## src/rtl/rl_ras_err_arb.sv

```systemverilog
// ECC error event arbiter: per-source pending slots, fatal-first round-robin grant
// into a small FIFO feeding the RAS ECC counter/log. Optional macro: RL_RAS_ARB_TIMESTAMP_EN.
module rl_ras_err_arb #(
    parameter int NUM_SRC    = 5,
    parameter int SRC_W      = 3,
    parameter int ADDR_W     = 16,
    parameter int SYN_W      = 8,
    parameter int FIFO_DEPTH = 4
) (
    input  logic                      clk,
    input  logic                      rst_a,
    input  logic [NUM_SRC-1:0]        src_sb_err,
    input  logic [NUM_SRC-1:0]        src_db_err,
    input  logic [NUM_SRC-1:0]        src_addr_err,
    input  logic [NUM_SRC*SYN_W-1:0]  src_syndrome,
    input  logic [NUM_SRC*ADDR_W-1:0] src_addr,
    output logic                      evt_valid,
    input  logic                      evt_accept,
    output logic [SRC_W-1:0]          evt_src,
    output logic [1:0]                evt_type,
    output logic [SYN_W-1:0]          evt_syndrome,
    output logic [ADDR_W-1:0]         evt_addr,
`ifdef RL_RAS_ARB_TIMESTAMP_EN
    output logic [15:0]               evt_tstamp,
`endif
    output logic                      high_prio,
    output logic [7:0]                drop_cnt,
    input  logic                      drop_clr
);

    localparam logic [1:0] TYPE_SB   = 2'b01;
    localparam logic [1:0] TYPE_DB   = 2'b10;
    localparam logic [1:0] TYPE_ADDR = 2'b11;
    localparam int PTR_W    = $clog2(FIFO_DEPTH);
    localparam int CNT_W    = PTR_W + 1;
    localparam int DSUM_W   = $clog2(NUM_SRC + 1);

    typedef struct packed {
        logic [SRC_W-1:0]  src;
        logic [1:0]        etype;
        logic [SYN_W-1:0]  syn;
        logic [ADDR_W-1:0] addr;
`ifdef RL_RAS_ARB_TIMESTAMP_EN
        logic [15:0]       ts;
`endif
    } entry_t;

    entry_t               slot_q [NUM_SRC];
    logic [NUM_SRC-1:0]   slot_full_q;
    logic [SRC_W-1:0]     rr_q;
    entry_t               fifo_q [FIFO_DEPTH];
    logic [PTR_W-1:0]     wr_ptr_q;
    logic [PTR_W-1:0]     rd_ptr_q;
    logic [CNT_W-1:0]     count_q;
    logic                 high_prio_q;
    logic [7:0]           drop_cnt_q;
`ifdef RL_RAS_ARB_TIMESTAMP_EN
    logic [15:0]          tstamp_q;
`endif

    entry_t               new_entry [NUM_SRC];
    logic [NUM_SRC-1:0]   new_ev;
    logic [NUM_SRC-1:0]   new_fatal;
    logic [NUM_SRC-1:0]   slot_fatal;
    logic [NUM_SRC-1:0]   cand;
    logic [NUM_SRC-1:0]   grant_oh;
    logic [NUM_SRC-1:0]   cap;
    logic [NUM_SRC-1:0]   ovw;
    logic [NUM_SRC-1:0]   drop_vec;
    logic                 grant_found;
    logic [SRC_W-1:0]     grant_idx;
    entry_t               grant_entry;
    logic                 grant;
    logic                 pop;
    logic                 can_push;
    logic                 hp_next;
    logic [DSUM_W-1:0]    drop_sum;
    logic [8:0]           drop_total;
    entry_t               head;

    // Per-source decode of the incoming pulse; ADDR dominates DB dominates SB.
    always_comb begin
        for (int i = 0; i < NUM_SRC; i++) begin
            new_ev[i]          = src_sb_err[i] | src_db_err[i] | src_addr_err[i];
            new_fatal[i]       = src_db_err[i] | src_addr_err[i];
            new_entry[i]       = '0;
            new_entry[i].src   = SRC_W'(i);
            new_entry[i].etype = src_addr_err[i] ? TYPE_ADDR :
                                 (src_db_err[i] ? TYPE_DB : TYPE_SB);
            new_entry[i].syn   = src_syndrome[i*SYN_W +: SYN_W];
            new_entry[i].addr  = src_addr[i*ADDR_W +: ADDR_W];
`ifdef RL_RAS_ARB_TIMESTAMP_EN
            new_entry[i].ts    = tstamp_q;
`endif
            slot_fatal[i]      = slot_full_q[i] & slot_q[i].etype[1];
        end
    end

    // Round-robin search from rr_q over the fatal slots if any, else over all full slots.
    always_comb begin
        int idx;
        cand        = (|slot_fatal) ? slot_fatal : slot_full_q;
        grant_found = 1'b0;
        grant_idx   = '0;
        grant_entry = '0;
        idx         = 0;
        for (int k = 0; k < NUM_SRC; k++) begin
            idx = int'(rr_q) + k;
            if (idx >= NUM_SRC) idx = idx - NUM_SRC;
            if (!grant_found && cand[idx]) begin
                grant_found = 1'b1;
                grant_idx   = SRC_W'(idx);
                grant_entry = slot_q[idx];
            end
        end
    end

    // Stream handshake: a record transfers on any cycle where evt_valid and evt_accept
    // are both high; while evt_valid is high without evt_accept the head is held.
    assign pop      = evt_valid & evt_accept;
    assign can_push = (count_q < CNT_W'(FIFO_DEPTH)) | pop;
    assign grant    = grant_found & can_push;

    // A slot granted this cycle counts as free, so a same-cycle event lands without loss.
    always_comb begin
        hp_next  = 1'b0;
        drop_sum = '0;
        for (int i = 0; i < NUM_SRC; i++) begin
            grant_oh[i] = grant && (grant_idx == SRC_W'(i));
            cap[i]      = new_ev[i] & (~slot_full_q[i] | grant_oh[i]);
            ovw[i]      = new_ev[i] & slot_full_q[i] & ~grant_oh[i] &
                          new_fatal[i] & ~slot_q[i].etype[1];
            drop_vec[i] = new_ev[i] & slot_full_q[i] & ~grant_oh[i];
            hp_next     = hp_next | ((cap[i] | ovw[i]) & new_fatal[i]);
            drop_sum    = drop_sum + DSUM_W'(drop_vec[i]);
        end
        drop_total = {1'b0, drop_cnt_q} + 9'(drop_sum);
    end

    always_ff @(posedge clk or negedge rst_a) begin
        if (!rst_a) begin
            slot_full_q <= '0;
            for (int i = 0; i < NUM_SRC; i++) slot_q[i] <= '0;
        end else begin
            for (int i = 0; i < NUM_SRC; i++) begin
                if (cap[i] | ovw[i]) begin
                    slot_full_q[i] <= 1'b1;
                    slot_q[i]      <= new_entry[i];
                end else if (grant_oh[i]) begin
                    slot_full_q[i] <= 1'b0;
                end
            end
        end
    end

    always_ff @(posedge clk or negedge rst_a) begin
        if (!rst_a) begin
            rr_q <= '0;
        end else if (grant) begin
            rr_q <= (grant_idx == SRC_W'(NUM_SRC - 1)) ? '0 : grant_idx + 1'b1;
        end
    end

    always_ff @(posedge clk or negedge rst_a) begin
        if (!rst_a) begin
            wr_ptr_q <= '0;
            rd_ptr_q <= '0;
            count_q  <= '0;
            for (int i = 0; i < FIFO_DEPTH; i++) fifo_q[i] <= '0;
        end else begin
            if (grant) begin
                fifo_q[wr_ptr_q] <= grant_entry;
                wr_ptr_q         <= wr_ptr_q + 1'b1;
            end
            if (pop) rd_ptr_q <= rd_ptr_q + 1'b1;
            if (grant && !pop)      count_q <= count_q + 1'b1;
            else if (!grant && pop) count_q <= count_q - 1'b1;
        end
    end

    always_ff @(posedge clk or negedge rst_a) begin
        if (!rst_a) begin
            high_prio_q <= 1'b0;
            drop_cnt_q  <= '0;
        end else begin
            high_prio_q <= hp_next;
            if (drop_clr)             drop_cnt_q <= '0;
            else if (drop_total[8])   drop_cnt_q <= 8'hFF;
            else                      drop_cnt_q <= drop_total[7:0];
        end
    end

`ifdef RL_RAS_ARB_TIMESTAMP_EN
    always_ff @(posedge clk or negedge rst_a) begin
        if (!rst_a) tstamp_q <= '0;
        else        tstamp_q <= tstamp_q + 16'd1;
    end
`endif

    assign head         = fifo_q[rd_ptr_q];
    assign evt_valid    = (count_q != '0);
    assign evt_src      = head.src;
    assign evt_type     = head.etype;
    assign evt_syndrome = head.syn;
    assign evt_addr     = head.addr;
`ifdef RL_RAS_ARB_TIMESTAMP_EN
    assign evt_tstamp   = head.ts;
`endif
    assign high_prio    = high_prio_q;
    assign drop_cnt     = drop_cnt_q;

endmodule
```

## config.mk

```make
export PLATFORM = ihp-sg13g2
export DESIGN_NAME = rl_ras_err_arb
export DESIGN_NICKNAME = d
export VERILOG_FILES = /design/src/rtl/rl_ras_err_arb.sv
export SDC_FILE = /design/constraint.sdc
export NUM_CORES = 1
export LEC_CHECK = 0
export BUFFER_PORTS_ARGS = -buffer_cell sg13g2_buf_4
export CORE_MARGIN = 25
export CORE_UTILIZATION = 30
export CTS_CLUSTER_SIZE = 7
export DETAILED_ROUTE_END_ITERATION = 8
export PLACE_DENSITY_LB_ADDON = 0.08
export SYNTH_ARGS = -nofsm -noshare
export SYNTH_HDL_FRONTEND = slang
export SYNTH_SLANG_ARGS = --single-unit
```

## constraint.sdc

```tcl
create_clock -name clk -period 3.4 [get_ports clk]
set_input_delay 0.17 -clock clk [delete_from_list [all_inputs] [get_ports clk]]
set_output_delay 0.17 -clock clk [all_outputs]
set_load 0.02 [all_outputs]
```

==> summary.txt <==
Status
  • Outcome: finished clean

Clock network
  • Worst-skew pair later-pin latency: 0.28 ns
  • CTS Root Cell: buf_16
  • H-tree depth: 3
  • CTS Buf Count: 49
  • Clock Pin Slew Worst Setup and Hold Paths: 0.03 ns
  • CTS sink cnt: 274
  • CTS tree: done
  • Clk buf depth: 3

Floorplanning
  • Initial Util: 0.304
  • Die extent in x: 401 µm
  • Die area: 0.161 mm²
  • Die height: 401 µm
  • Rows: 92
  • Core ar.: 0.122 mm²
  • # Taps: 0
  • Ports: 178

Setup path
  • Critical Path Max Stage Delay: 0.26 ns
  • CP bufs+invs: 3
  • Data arrival time of the critical path: 3.36 ns
  • CP startpoint kind: register
  • Critical Path RT: 3.56 ns
  • Crit-path cells: a22oi_1 -> buf_1 -> and4_1 -> a221oi_1 -> nand3_1 -> a221oi_1 -> buf_2 -> and3_2 -> a21oi_2 -> and3_1 -> a21oi_2 -> buf_1 -> xnor2_1 -> xnor2_1 -> o21ai_1 -> a221oi_1 -> xnor2_1 -> o21ai_1
  • Crit-path max FO: 8
  • Setup CP Type: reg2reg
  • Slowest stage cell, crit path: dfrbpq_1
  • Crit-path leading delay family: compound AO/OA/AOI/OAI gates
  • Setup crit end kind: register

STA
  • Final hold violations: 0
  • Max Freq: 0.312 GHz
  • Final setup fails: 0
  • Final min period: 3.20 ns
  • Tightest Pin Transition: 0.702 ns
  • Fin crit share: 0.942
  • Slew headroom: 0.720
  • Max-fanout violation count: 0
  • Layout Skew: 0.00926 ns
  • Final setup margin: 0.199 ns
  • Fin. max-slew vios: 0

Final layout
  • # diodes: 0
  • Fraction of layout cells with a size suffix above 1: 0.105
  • Final Non-Filler Cells: 2,852
  • Final instance area: 0.0420 mm²
  • Nets@finish: 2,991
  • Area grow syn2layout: 13.2%

Synthesis
  • Netlist cell types: 41
  • Cells after Synth: 2,609
  • Register area share after synthesis: 0.362
  • Post-synthesis net count: 2,748
  • Average size of a mapped cell: 14.2 µm²
  • Post-synth top cells: nand2_1 (377), o21ai_1 (352), buf_1 (334), dfrbpq_1 (274), mux2_1 (189)
  • Post-Syn Area: 0.0371 mm²
  • Ys Warns: 1
  • Synth top area share: 0.362
  • Flops & latches, synth: 274
  • Top cells by area, synth: dfrbpq_1 (36%), mux2_1 (9.3%), o21ai_1 (8.6%)
  • Count leader, synth: nand2_1
  • Post-synth top area cell: dfrbpq_1
  • Ys flop type: dfrbpq_1

Job
  • Number of max-cap violations: 0

Placed design
  • Placed Area: 0.0392 mm²
  • Post-place setup slack: 0.0115 ns
  • Placed cells: 2,767
  • Routability cong.: 0.522
  • Port Buffers: 177
  • Post-DP HPWL: 92,800 µm

Drt
  • Top Layer Used: Metal5
  • First DRT Iteration DRCs: 1,309
  • Routed len/inst: 40.5 µm
  • Metal3 WL post-DR: 54,300 µm
  • Final wirelength: 116,000 µm
  • Vias: 20,300
  • DRC: 0
  • Routed Antenna Nets: 0
  • WL Metal2: 54,600 µm
  • Wire length on Metal4: 6530 µm
  • Routed vias/inst: 7.13
  • Iteration count of the initial detailed-routing pass: 5

GRT
  • Tot GR Track Use: 0.0914
  • First-pass GRT wire length: 166,000 µm
  • Total gr overflow: 0
  • Initial antenna violation count: 1
  • Vias in the first global route: 20,500
  • Largest net degree at the start of global routing: 9

Hold path
  • Hold WC Path Type: in2reg
## registers in the layout, summed over array words and instances (netlist names)
name	flops
rd_ptr_q	2
wr_ptr_q	2
rr_q	3
drop_cnt	8
fifo_q	116
high_prio	1
slot_full_q	5
slot_q	134
count_q	3
## final timing paths
path                                      from           to  slack, ns  depth (start not counted)
min in group asynchronous                rst_a   slot_q[24]       0.38                          2
max in group asynchronous                rst_a   fifo_q[85]       2.15                          6
worst max-delay path            slot_full_q[1]  drop_cnt[1]       0.20                         18
worst min register to register      fifo_q[86]   fifo_q[86]       0.28                          2
worst max register to register  slot_full_q[1]  drop_cnt[1]       0.20                         18
worst min-delay path               src_addr[5]  slot_q[121]       0.06                          3
## cell usage in the layout (no fill, tap or decap), drive strengths merged
cell type / netlist / final
nand2b: 54 / 54
or3: 3 / 3
a22oi: 88 / 88
and4: 7 / 7
xnor2: 17 / 17
a221oi: 127 / 127
o21ai: 352 / 352
xor2: 1 / 1
nand4: 13 / 13
nor2: 186 / 186
nor4: 15 / 15
nor3: 25 / 25
dfrbpq: 274 / 274
nor2b: 10 / 10
buf: 401 / 629
mux2: 189 / 189
inv: 67 / 68
or4: 4 / 4
a21o: 40 / 40
mux4: 33 / 33
nand2: 381 / 381
nand3: 78 / 78
and2: 41 / 41
a21oi: 171 / 171
dlygate4sd3: 0 / 14
or2: 15 / 15
nand3b: 5 / 5
and3: 12 / 12
## routing by layer
metal   vias up  GRT usage
Metal3      759      0.155
Metal4       13    0.00793
Metal5        -          0
Metal2     9715      0.208
Metal1     9847          -
## tightest hold or removal path: cells and delay by family
kind / cells / cell delay [ns]
buffers and inverters: 1 / 0.06
and+or+nand+nor: 1 / 0.03
AOI/OAI and AO/OA: 1 / 0.04
## per-stage QoR
stage / util / hold slack [ns] / TNS [ns]
4_1_cts: 0.342 / 0.00119 / 0
3_5_place_dp: 0.322 / 0.277 / 0
2_1_floorplan: - / 0.262 / 0
3_3_place_gp: 0.322 / 0.271 / 0
6_report: 0.344 / 0.0567 / 0
5_1_grt: 0.344 / 0.00220 / -0.0196
## kinds of logic (layout without fill, tap and decap cells)
logic type             count (synthesis)  count (layout)  synth area share
flip-flops                           274             274             0.362
buffers and inverters                468             711             0.100
multiplexers                         222             222             0.126
XOR/XNOR                              18              18           0.00705
AND/OR/NAND/NOR                      849             849             0.187
AO/OA/AOI/OAI                        778             778             0.218
## area by class of cell
cell class / count / area, µm²
Clock inverter: 1 / 5.44
Fill cell: 8071 / 80100
Clock buffer: 50 / 2270
Inverter: 67 / 372
Sequential cell: 274 / 13400
Multi-Input combinational cell: 1867 / 20000
Timing Repair Buffer: 593 / 5930
## repair_timing
| item | in CTS | in global routing |
|---|---|---|
| pin swaps | 1 | 8 |
| endpoints found under the setup margin | 4 | 124 |
| hold buffers | 13 | 1 |
| endpoints found under the hold margin | 13 | 1 |
| setup buffers | 2 | 18 |
| cloned | 0 | 0 |
| gates resized for setup | 0 | 13 |
Power is not shown: default switching activity piles up to over one toggle a cycle in this logic, so the estimate is an artifact.
